### config.mk
export PLATFORM = ihp-sg13g2
export DESIGN_NAME = imem_loader
export DESIGN_NICKNAME = d
export VERILOG_FILES = /design/src/rtl/mips_pkg.sv /design/src/rtl/byte_packer.sv /design/src/rtl/imem_loader.sv
export SDC_FILE = /design/constraint.sdc
export NUM_CORES = 1
export LEC_CHECK = 0
export BUFFER_PORTS_ARGS = -buffer_cell sg13g2_buf_4
export CAP_MARGIN = 20
export CORE_MARGIN = 24
export CORE_UTILIZATION = 27
export DETAILED_ROUTE_END_ITERATION = 8
export GPL_TIMING_DRIVEN = 0
export SETUP_SLACK_MARGIN = 0.2
export SLEW_MARGIN = 20
export SYNTH_ARGS = -nofsm -noshare
export SYNTH_HDL_FRONTEND = slang
export SYNTH_HIERARCHICAL = 1
export SYNTH_SLANG_ARGS = --single-unit
export TNS_END_PERCENT = 50
### constraint.sdc
create_clock -name clk -period 1.82 [get_ports clk]
set_input_delay 0.091 -clock clk [delete_from_list [all_inputs] [get_ports clk]]
set_output_delay 0.091 -clock clk [all_outputs]
set_load 0.01 [all_outputs]
### src/rtl/mips_pkg.sv
// rtl/mips_pkg.sv - shared loader state encoding and memory geometry constants
package mips_pkg;

  typedef enum logic [2:0] {
    ST_IDLE,
    ST_HDR,
    ST_DATA,
    ST_WRITE,
    ST_CSUM,
    ST_DONE,
    ST_ERR
  } state_e;

  localparam int WORD_BYTES = 4;
  localparam int IMEM_WORDS = 8;

endpackage

### src/rtl/byte_packer.sv
// rtl/byte_packer.sv - MSB-first byte-to-word shift register with running XOR checksum
module byte_packer
  import mips_pkg::*;
(
  input  logic                    clk,
  input  logic                    rst,
  input  logic                    clear,
  input  logic                    shift_en,
  input  logic [7:0]              byte_in,
  output logic [WORD_BYTES*8-1:0] word_next,
  output logic                    word_full,
  output logic [7:0]              csum
);

  localparam int W     = WORD_BYTES * 8;
  localparam int CNT_W = $clog2(WORD_BYTES);

  logic [CNT_W-1:0] cnt_q, cnt_d;
  logic [W-1:0]     word_q, word_d;
  logic [7:0]       csum_q, csum_d;

  // word_full flags the shift that completes a word, so the caller can
  // capture word_next on that same edge.
  always_comb begin
    word_next = {word_q[W-9:0], byte_in};
    word_full = shift_en && (cnt_q == CNT_W'(WORD_BYTES - 1));
    cnt_d     = cnt_q;
    word_d    = word_q;
    csum_d    = csum_q;
    if (clear) begin
      cnt_d  = '0;
      word_d = '0;
      csum_d = '0;
    end else if (shift_en) begin
      cnt_d  = cnt_q + 1'b1;
      word_d = word_next;
      csum_d = csum_q ^ byte_in;
    end
  end

  always_ff @(posedge clk) begin
    if (rst) begin
      cnt_q  <= '0;
      word_q <= '0;
      csum_q <= '0;
    end else begin
      cnt_q  <= cnt_d;
      word_q <= word_d;
      csum_q <= csum_d;
    end
  end

  assign csum = csum_q;

endmodule

### src/rtl/imem_loader.sv
// rtl/imem_loader.sv - loads a checksummed byte-stream image into instruction memory
module imem_loader
  import mips_pkg::*;
#(
  parameter int ADDR_W    = 8,
  parameter int DATA_W    = 32,
  parameter int MAX_WORDS = IMEM_WORDS
) (
  input  logic              clk,
  input  logic              rst,
  input  logic              start,
  input  logic              byte_valid,
  input  logic [7:0]        byte_data,
  output logic              byte_ready,
  output logic              imem_we,
  output logic [ADDR_W-1:0] imem_addr,
  output logic [DATA_W-1:0] imem_wdata,
  output logic              cpu_rst,
  output logic              busy,
  output logic              done,
  output logic              err,
  output logic [3:0]        word_count
);

  state_e            state_q, state_d;
  logic [7:0]        n_q, n_d;
  logic [3:0]        widx_q, widx_d;
  logic [3:0]        wcnt_q, wcnt_d;
  logic [ADDR_W-1:0] addr_q, addr_d;
  logic [DATA_W-1:0] wdata_q, wdata_d;

  logic              xfer;
  logic              pk_clear;
  logic              pk_shift;
  logic [DATA_W-1:0] pk_word_next;
  logic              pk_word_full;
  logic [7:0]        pk_csum;

  assign byte_ready = (state_q == ST_HDR) || (state_q == ST_DATA) || (state_q == ST_CSUM);
  assign xfer       = byte_valid && byte_ready;

  byte_packer u_packer (
    .clk       (clk),
    .rst       (rst),
    .clear     (pk_clear),
    .shift_en  (pk_shift),
    .byte_in   (byte_data),
    .word_next (pk_word_next),
    .word_full (pk_word_full),
    .csum      (pk_csum)
  );

  always_comb begin
    state_d  = state_q;
    n_d      = n_q;
    widx_d   = widx_q;
    wcnt_d   = wcnt_q;
    addr_d   = addr_q;
    wdata_d  = wdata_q;
    pk_clear = 1'b0;
    pk_shift = 1'b0;
    case (state_q)
      ST_IDLE, ST_DONE, ST_ERR: begin
        if (start) begin
          state_d  = ST_HDR;
          widx_d   = '0;
          wcnt_d   = '0;
          pk_clear = 1'b1;
        end
      end
      ST_HDR: begin
        if (xfer) begin
          n_d = byte_data;
          if (byte_data == 8'd0 || byte_data > 8'(MAX_WORDS)) state_d = ST_ERR;
          else                                                 state_d = ST_DATA;
        end
      end
      ST_DATA: begin
        if (xfer) begin
          pk_shift = 1'b1;
          // Address and data are registered here so they are stable for the whole WRITE cycle.
          if (pk_word_full) begin
            state_d = ST_WRITE;
            addr_d  = ADDR_W'(widx_q) * ADDR_W'(WORD_BYTES);
            wdata_d = pk_word_next;
          end
        end
      end
      ST_WRITE: begin
        widx_d = widx_q + 4'd1;
        wcnt_d = wcnt_q + 4'd1;
        if ({4'd0, widx_q} + 8'd1 == n_q) state_d = ST_CSUM;
        else                              state_d = ST_DATA;
      end
      ST_CSUM: begin
        if (xfer) state_d = (byte_data == pk_csum) ? ST_DONE : ST_ERR;
      end
      default: state_d = ST_IDLE;
    endcase
  end

  always_ff @(posedge clk) begin
    if (rst) begin
      state_q <= ST_IDLE;
      n_q     <= '0;
      widx_q  <= '0;
      wcnt_q  <= '0;
      addr_q  <= '0;
      wdata_q <= '0;
    end else begin
      state_q <= state_d;
      n_q     <= n_d;
      widx_q  <= widx_d;
      wcnt_q  <= wcnt_d;
      addr_q  <= addr_d;
      wdata_q <= wdata_d;
    end
  end

  assign imem_we    = (state_q == ST_WRITE);
  assign imem_addr  = addr_q;
  assign imem_wdata = wdata_q;
  assign cpu_rst    = (state_q != ST_DONE);
  assign busy       = (state_q == ST_HDR) || (state_q == ST_DATA) ||
                      (state_q == ST_WRITE) || (state_q == ST_CSUM);
  assign done       = (state_q == ST_DONE);
  assign err        = (state_q == ST_ERR);
  assign word_count = wcnt_q;

endmodule

==> results of run 1 <==
## per-layer routing
metal / global-route usage / vias up / share of wire
Metal4: 0.0000910 / 0 / 0.010
Metal2: 0.132 / 1594 / 0.59
Metal1: - / 1960 / -
Metal3: 0.0701 / 48 / 0.40
Metal5: 0 / - / 0
## final cells by class
cell class / count / area, um2
fillers: 1845 / 18200
multi-input cells: 332 / 3090
flip-flops and latches: 89 / 4370
clock buffers: 17 / 749
plain buffers: 40 / 613
repair buffers: 104 / 1480
tie cells: 93 / 675
inverters: 10 / 56.2
clock inverters: 7 / 38.1
## worst min path at each step
| stage | startpoint | end | slack [ps] |
|---|---|---|---|
| floorplan | byte_data[0] | n_q[0] | 200 |
| global placement | u_packer/word_q[20] | imem_wdata[28] | 280 |
| detailed placement | u_packer/word_q[21] | imem_wdata[29] | 280 |
| CTS | byte_data[6] | n_q[6] | 5 |
| global route | byte_data[6] | u_packer/word_q[6] | 10 |
| finish | byte_data[3] | n_q[3] | 20 |
## where the power goes
group | total, mW | internal (mW) | switching (mW)
logic | 0.946 | 0.487 | 0.459
clock network | 1.94 | 1.33 | 0.612
registers | 2.82 | 2.77 | 0.0467
## logic make-up (layout without fill, tap and decap cells)
| kind of cell | Yosys count | in the layout | synth area share |
|---|---|---|---|
| multiplexers | 1 | 1 | 0.00225 |
| AND/OR/NAND/NOR | 204 | 204 | 0.208 |
| XOR/XNOR | 29 | 29 | 0.0523 |
| other | 3 | 93 | 0.00270 |
| AO/OA/AOI/OAI | 98 | 98 | 0.114 |
| buffers and inverters | 50 | 178 | 0.0787 |
| flip-flops | 89 | 89 | 0.542 |
## through the flow
stage,instances,util,hold slack (ps)
final,692,0.377,15.1
after global routing,692,0.377,9.77
after CTS,682,0.370,4.98
after detailed placement,646,0.331,285
after global placement,621,0.325,282
after floorplan,564,-,197
## critical path, cell delays in order, from the launching register on
cell and delay (ps):
dfrbpq_2 190, nor2b_2 100, and2_2 140, buf_8 90
buf_16 70, buf_16 60, buf_16 60, buf_16 60
and3_2 160, and2_1 130, buf_8 90, buf_16 70
buf_8 70, buf_16 70, nand2_2 60, a21oi_1 60
## flip-flops by register name, summed over array words and instances, names as in the netlist
register	cells
n_q	8
state_q	3
u_packer/cnt_q	2
u_packer/word_q	24
word_count	4
imem_addr	4
widx_q	4
u_packer/csum	8
imem_wdata	32
## placed cells by master (no fill, tap or decap), types with 5 or more instances in the layout
cell type	netlist	layout
tiehi	2	89
xor2_1	20	20
o21ai_1	10	10
nor2_1	19	19
a21oi_1	81	79
buf_2	5	8
buf_8	11	17
inv_1	9	16
buf_1	19	45
nand2_2	8	16
xnor2_1	9	9
dfrbpq_1	89	86
nand3b_1	6	6
buf_16	2	23
dlygate4sd3_1	0	6
nand2_1	115	107
buf_4	3	62
nand2b_1	27	27
nor4_1	5	5
## timing repair
item	CTS	global route
pin swaps	4	6
hold buffers	6	0
resized for setup	40	18
setup buffers	6	10
endpoints found under the hold margin	7	0
setup endpoints to repair	50	51
==> flow_metrics.py, run 1 <==
metrics = {
    "cells_and_area": {
        "final_area_um2": 11100,
        "diodes": 0,
        "drive_above_1_share": 0.202,
        "area_delta_synth_final_pct": 37.4,
        "fin_nets": 699,
    },
    "route": {
        "vias": 3602,
        "routed_wl_um": 17400,
        "avgViaCountPerCell": 5.21,
        "wl_metal3_um": 6910,
        "drc_errors": 0,
        "wl_per_cell_um": 25.2,
        "drtIter0Drc": 142,
        "ant_nets": 0,
        "metal4_length_um": 182,
        "drtPass1Iterations": 4,
        "wl_metal2_um": 10400,
    },
    "clock_network": {
        "clk_pin_slew_ps": 30,
        "cts_max_path_buffers": 2,
        "htree_levels": 4,
        "cts_root_buffer": "buf_8",
        "numCtsBuffers": 17,
        "cts_tree": "done",
        "clock_latency_ps": 300,
        "clock-sinks": 89,
    },
    "worst_setup_path": {
        "reg2reg_depth": 15,
        "cp_max_fo": 8,
        "reg2reg_to": "imem_wdata[4]",
        "startpoint_type": "flip-flop",
        "r2r_slack_ps": 210,
        "critPathArrivalTime_ps": 1780,
        "r2r_start": "state_q[1]",
        "endpoint": "imem_wdata[4]",
        "crit_path_end_kind": "flip-flop",
        "critPathKind": "flip-flop to flip-flop",
        "worstPathRequired_ps": 1980,
        "cp-startpoint": "state_q[1]",
    },
    "sta": {
        "finalSetupTns_ps": 0,
        "post-route-min-period_ps": 1610,
        "setup_viol": 0,
        "relSlewSlack": 0.856,
        "worst-slew-pin-transition_ps": 361,
        "slew_viol_final": 0,
        "rsz0062_at_grt": "yes",
        "timing.fmax_mhz": 620,
        "drv_fanout": 1,
        "setup_ws_ps": 207,
        "timing.final.crit_share": 0.886,
        "fin_skew_ps": 11.4,
        "finalHoldViolations": 0,
    },
    "logic_synthesis": {
        "synthCells": 474,
        "yosys.cell_types.count": 35,
        "yosysSeqAreaShare": 0.542,
        "yosysMostFrequentCell": "nand2_1",
        "yosys_warnings": 4,
        "ys_ff_latch": 89,
        "netlist_top_cells_area": "dfrbpq_1, nand2_1, a21oi_1",
        "yosys.area.top_type": "dfrbpq_1",
        "synth.top_cell.area_share": 0.542,
        "syn_avg_cell_area_um2": 17.0,
        "synth_ff_type": "dfrbpq_1",
        "netlist_area_um2": 8050,
        "synthTopCellsByCount": "nand2_1, dfrbpq_1, a21oi_1",
    },
    "hold_path": {
        "min_path_cells": 3,
        "min_path_type": "input pin to flip-flop",
    },
    "placed_design": {
        "io_buffers": 57,
        "place_congestion": 0.497,
        "place_area_um2": 9710,
        "pre_cts_ws_ps": -791,
        "dp_hpwl_um": 13400,
    },
    "global_route": {
        "grt_max_degree": 17,
        "grt_pass1_vias": 3673,
        "grt_pass1_wl_um": 26100,
        "grt_overflow": 0,
        "antenna_found_initial": 0,
        "grt_usage": 0.0488,
    },
    "outcome": {
        "status": "complete, but fails checks",
        "violations": "fanout limit",
    },
    "power": {
        "cellLeakagePower_nw": 1210,
        "p_per_area_nw_per_um2": 516,
        "peakVddDrop_mv": 9.69,
        "p_total_mw": 5.71,
    },
    "floorplanning": {
        "initial_core_util": 0.275,
        "core_um2": 29300,
        "fp-row-count": 45,
        "fp.dieW_um": 221,
        "boundaryPins": 62,
        "n_tap_cell": 0,
        "fp.dieH_um": 221,
        "dieArea_um2": 48700,
    },
    "run": {
        "maxCapViolCount": 0,
    },
}
No activity file was read; power rests on OpenSTA's default activity.
==> run 2, diff against run 1 <==
CORE_UTILIZATION = 45   (was 27)
PLACE_DENSITY = 0.66   (was not set)
==> run 2 against run 1 <==
  * The run still ends with fanout limit unresolved
  * Sequential share of layout area rose by 0.29 points
  * Final cell count rose by 0.72%
  * Combinational power rose by 3.1%
  * Non-clock buffer count rose by 5
  * Flip-flop and latch count did not move
  * Register-to-register slack improved by 20 ps
  * Via count rose by 1.7%
  * Final area fell by 0.74%
  * Setup slack improved by 20 ps
  * Hold slack improved by 41 ps
  * Sequential power barely moved
  * Largest cell class unchanged
==> flow_metrics.py, run 2 (same netlist as run 1, synthesis figures left out) <==
metrics = {
    "placed_design": {
        "dp_hpwl_um": 12600,
        "pre_cts_ws_ps": -762,
        "io_buffers": 57,
        "place_congestion": 0.510,
    },
    "sta": {
        "setup_viol": 0,
        "fin_hold_ws_ps": 56.3,
        "fin_skew_ps": 3.18,
        "worst-slew-pin-transition_ps": 368,
        "post-route-min-period_ps": 1590,
        "relSlewSlack": 0.853,
        "rsz0062_at_grt": "yes",
        "finalHoldViolations": 0,
        "timing.final.crit_share": 0.876,
        "timing.fmax_mhz": 628,
        "drv_fanout": 1,
        "slew_viol_final": 0,
        "finalSetupTns_ps": 0,
        "setup_ws_ps": 227,
    },
    "clock_network": {
        "cts_max_path_buffers": 2,
        "clock_latency_ps": 330,
        "htree_levels": 4,
        "clk_pin_slew_ps": 40,
        "cts_root_buffer": "buf_4",
        "numCtsBuffers": 17,
        "cts_tree": "done",
        "clock-sinks": 89,
    },
    "cells_and_area": {
        "final_cell_mix": "nand2_1, tiehi, dfrbpq_1",
        "final_core_util": 0.640,
        "drive_above_1_share": 0.224,
        "n_fill_cell": 845,
        "final_common_cell": "nand2_1",
        "multi_input_area_um2": 3160,
        "largest_reg_flops": 32,
        "regArea_um2": 4370,
        "diodes": 0,
        "area_delta_synth_final_pct": 36.4,
        "fin_nets": 704,
    },
    "floorplanning": {
        "fp.dieH_um": 182,
        "n_tap_cell": 0,
        "dieArea_um2": 33000,
        "boundaryPins": 62,
        "initial_core_util": 0.469,
        "fp-row-count": 34,
        "core_um2": 17100,
        "fp.dieW_um": 182,
    },
    "power": {
        "cellLeakagePower_nw": 469,
        "p_per_area_nw_per_um2": 453,
        "peakVddDrop_mv": 16.6,
    },
    "route": {
        "drtPass1Iterations": 4,
        "routed_wl_um": 16700,
        "vias": 3665,
        "avgViaCountPerCell": 5.26,
        "drc_errors": 0,
        "ant_nets": 0,
        "wl_per_cell_um": 24.0,
        "drtIter0Drc": 157,
    },
    "worst_setup_path": {
        "critPathArrivalTime_ps": 1790,
        "reg2reg_to": "imem_wdata[0]",
        "cp_max_fo": 8,
        "critPathKind": "flip-flop to flip-flop",
        "r2r_start": "state_q[1]",
        "reg2reg_depth": 15,
        "worstPathRequired_ps": 2020,
        "crit_path_end_kind": "flip-flop",
        "r2r_slack_ps": 230,
        "startpoint_type": "flip-flop",
    },
    "global_route": {
        "grt_pass1_wl_um": 25500,
        "grt_max_degree": 17,
        "grt_pass1_vias": 3785,
        "grt_usage": 0.0681,
        "antenna_found_initial": 0,
        "grt_overflow": 0,
    },
    "run": {
        "maxCapViolCount": 0,
    },
    "hold_path": {
        "min_path_type": "input pin to flip-flop",
        "timing.hold.worst.start": "start",
        "min_path_cells": 4,
        "min_to": "state_q[2]",
    },
    "outcome": {
        "status": "complete, but fails checks",
        "violations": "fanout limit",
    },
}
run 2: changes by cell type in the layout (fill, tap and decap cells not counted), sizes merged:
cell,delta
dlygate4sd3,+3
buf,+2
run 2: cell type report:
cell class | count | area share
flip-flops and latches | 89 | 0.398
multi-input cells | 332 | 0.288
repair buffers | 109 | 0.147
plain buffers | 40 | 0.0625
tie cells | 93 | 0.0615
clock buffers | 17 | 0.0357
inverters | 10 | 0.00512
clock inverters | 7 | 0.00347
run 2: how the worst max path moves through the flow:
stage | from | to | slack (ps) | depth (start not counted)
finish | state_q[1] | imem_wdata[0] | 230 | 15
global route | state_q[1] | imem_wdata[0] | 150 | 15
CTS | state_q[1] | imem_addr[5] | 200 | 15
detailed placement | state_q[1] | imem_wdata[7] | -760 | 15
global placement | state_q[1] | imem_wdata[7] | 190 | 11
floorplan | state_q[1] | state_q[0] | 430 | 10
run 2: worst max-delay path: stages, from the launching register on:
cell      delay (ps)
dfrbpq_2         190
nor2b_2          110
and2_2           130
buf_8             80
buf_16            60
buf_16            60
buf_16            60
buf_16            60
and3_2           160
and2_1           120
buf_8             80
buf_16            70
buf_16            70
buf_16            70
nand2_1           60
a21oi_1           80
run 2: layer usage:
layer,wire [um],GRT usage
Metal2,9210,0.170
Metal3,7170,0.109
Metal4,321,0.000403
Metal5,0,0
run 2: per-stage QoR:
| step | instance area, um2 | power [mW] | instances |
|---|---|---|---|
| 3_5_place_dp | 9710 | 3.68 | 646 |
| 5_1_grt | 11000 | 5.18 | 697 |
| 3_3_place_gp | 9530 | 3.64 | 621 |
| 6_report | 11000 | 4.98 | 697 |
| 4_1_cts | 10600 | 4.92 | 685 |
| 2_1_floorplan | 8700 | 3.42 | 564 |
run 2: power breakdown:
| group | switching, mW | internal [mW] | total (mW) |
|---|---|---|---|
| combinational | 0.468 | 0.507 | 0.975 |
| sequential | 0.0504 | 2.77 | 2.82 |
| clock | 0.506 | 0.674 | 1.18 |
run 2: timing repair:
| action | CTS | global route |
|---|---|---|
| setup buffers | 6 | 12 |
| hold buffers | 9 | 0 |
| gates resized for setup | 40 | 40 |
| endpoints found under the setup margin | 58 | 53 |
| endpoints found under the hold margin | 15 | 0 |
| pin swaps | 5 | 13 |
| cloned | 0 | 0 |
==> run 3, diff against run 2 <==
BUFFER_PORTS_ARGS = -buffer_cell sg13g2_buf_2   (was -buffer_cell sg13g2_buf_4)
CORE_ASPECT_RATIO = 0.8   (was not set)
==> run 3 against run 2 <==
  * The run still ends with fanout limit unresolved
  * Global-route usage up 0.071 points
  * Hold slack worse by 22 ps
  * Clock-buffer cell count unchanged
  * Via count decreased by 1.6%
  * Clock skew increased by 6.9 ps
  * Routed wire length decreased by 1.9%
  * Fmax shrank 0.57%
  * Clock power up 64%
  * First-iteration DRC count is 19% higher
  * Sequential power barely moved
==> flow_metrics.py, run 3 (same netlist as run 1, synthesis figures left out) <==
metrics = {
    "power": {
        "peakVddDrop_mv": 9.69,
        "power.internal_mw": 4.57,
        "swShare": 0.196,
        "p_per_area_nw_per_um2": 535,
        "power.share.clock": 0.339,
        "p_switching_mw": 1.12,
        "cellLeakagePower_nw": 464,
        "pwr-share-seq": 0.497,
        "pwr-share-comb": 0.164,
        "p_total_mw": 5.69,
    },
    "global_route": {
        "antenna_found_initial": 0,
        "grt_pass1_vias": 3874,
        "grt_max_degree": 17,
        "grt_pass1_wl_um": 25800,
        "grt_usage": 0.0689,
        "grt_overflow": 0,
    },
    "clock_network": {
        "cts_hold_buf": 0,
        "clock_latency_ps": 300,
        "clk_pin_slew_ps": 30,
        "numCtsBuffers": 17,
        "cts_max_path_buffers": 2,
        "clock-sinks": 89,
        "cts_tree": "done",
        "htree_levels": 4,
        "cts_root_buffer": "buf_8",
    },
    "worst_setup_path": {
        "cp_max_fo": 4,
        "worstPathRequired_ps": 1990,
        "crit_path_end_kind": "flip-flop",
        "critPathKind": "flip-flop to flip-flop",
        "startpoint_type": "flip-flop",
        "critPathArrivalTime_ps": 1770,
        "reg2reg_depth": 13,
    },
    "cells_and_area": {
        "largest_reg_flops": 32,
        "area_delta_synth_final_pct": 32.1,
        "fin_nets": 697,
        "final_common_cell": "nand2_1",
        "drive_above_1_share": 0.193,
        "final_cell_mix": "nand2_1, tiehi, dfrbpq_1",
        "diodes": 0,
    },
    "sta": {
        "fin_hold_ws_ps": 34.0,
        "relSlewSlack": 0.861,
        "timing.final.crit_share": 0.881,
        "slew_viol_final": 0,
        "post-route-min-period_ps": 1600,
        "setup_viol": 0,
        "timing.fmax_mhz": 624,
        "drv_fanout": 1,
        "finalSetupTns_ps": 0,
        "fin_skew_ps": 10.1,
        "setup_ws_ps": 217,
        "rsz0062_at_grt": "yes",
        "worst-slew-pin-transition_ps": 347,
        "finalHoldViolations": 0,
    },
    "placed_design": {
        "place_congestion": 0.500,
        "io_buffers": 57,
        "pre_cts_ws_ps": -752,
        "dp_hpwl_um": 12900,
    },
    "route": {
        "drtPass1Iterations": 4,
        "avgViaCountPerCell": 5.23,
        "vias": 3608,
        "drc_errors": 0,
        "drtIter0Drc": 187,
        "wl_metal3_um": 7610,
        "wl_per_cell_um": 23.7,
        "ant_nets": 0,
        "routed_wl_um": 16400,
        "wl_metal2_um": 8480,
        "metal4_length_um": 296,
    },
    "hold_path": {
        "min_path_cells": 3,
        "min_path_type": "input pin to flip-flop",
    },
    "floorplanning": {
        "core_um2": 16900,
        "n_tap_cell": 0,
        "fp.dieW_um": 198,
        "boundaryPins": 62,
        "fp.dieH_um": 168,
        "dieArea_um2": 33100,
        "initial_core_util": 0.476,
        "fp-row-count": 30,
    },
    "outcome": {
        "violations": "fanout limit",
        "status": "complete, but fails checks",
    },
    "run": {
        "maxCapViolCount": 0,
    },
}
==> run 3: changes by cell type in the layout (fill, tap and decap cells not counted), moves of 9 or more <==
cell / previous run / this run
buf_8: 32 / 18
a21oi_1: 71 / 80
buf_2: 6 / 66
nand2_2: 24 / 9
a21oi_2: 11 / 2
buf_4: 62 / 5
nand2_1: 99 / 114
dlygate4sd3_1: 9 / 0
buf_16: 11 / 22
==> run 3: repair_timing <==
item                       4_1_cts  5_1_grt
setup buffers                    7       13
resized for setup               38       10
pin swaps                        3        2
setup endpoints to repair       44       52
==> run 3: final timing paths <==
path                                          start              to  slack, ps
worst max-delay path                     state_q[1]      state_q[0]        220
worst max register to register           state_q[1]      state_q[0]        220
worst min register to register  u_packer/word_q[22]  imem_wdata[30]        290
worst min-delay path                   byte_data[2]          n_q[2]         30
==> run 3: layout make-up <==
| cell class | count | area, um2 |
|---|---|---|
| clock inverters | 7 | 38.1 |
| tie cells | 93 | 675 |
| flip-flops and latches | 89 | 4370 |
| inverters | 10 | 56.2 |
| plain buffers | 40 | 613 |
| fillers | 876 | 6300 |
| multi-input cells | 332 | 3060 |
| clock buffers | 17 | 749 |
| repair buffers | 102 | 1080 |
==> run 3: power groups by stage <==
stage          clock network [mW]  logic, mW  registers (mW)
6_report                     1.93      0.935            2.82
5_1_grt                      2.04       1.03            2.83
4_1_cts                      1.96      0.859            2.82
3_5_place_dp                    0      0.800            2.85
3_3_place_gp                    0      0.759            2.85
2_1_floorplan                   0      0.585            2.84
==> run 3: routing by layer <==
metal | vias up | track usage | part of all wire
Metal5 | - | 0 | 0
Metal3 | 34 | 0.115 | 0.46
Metal2 | 1627 | 0.166 | 0.52
Metal1 | 1947 | - | -
Metal4 | 0 | 0 | 0.018
==> run 3: metrics by stage <==
stage / util / area, um2 / instances
6_report: 0.628 / 10600 / 690
5_1_grt: 0.628 / 10600 / 690
4_1_cts: 0.618 / 10500 / 677
3_5_place_dp: 0.555 / 9400 / 646
3_3_place_gp: 0.545 / 9220 / 621
2_1_floorplan: - / 8700 / 564
==> run 3: critical path, cell delays in order (launching register included) <==
cell and delay (ps):
dfrbpq_2 190, nor2b_2 100, and2_2 130, buf_8 80
buf_16 60, buf_16 60, buf_16 60, buf_16 60
and3_2 140, buf_2 80, and3_1 130, a221oi_1 80
nor4_1 190, nand2b_1 100
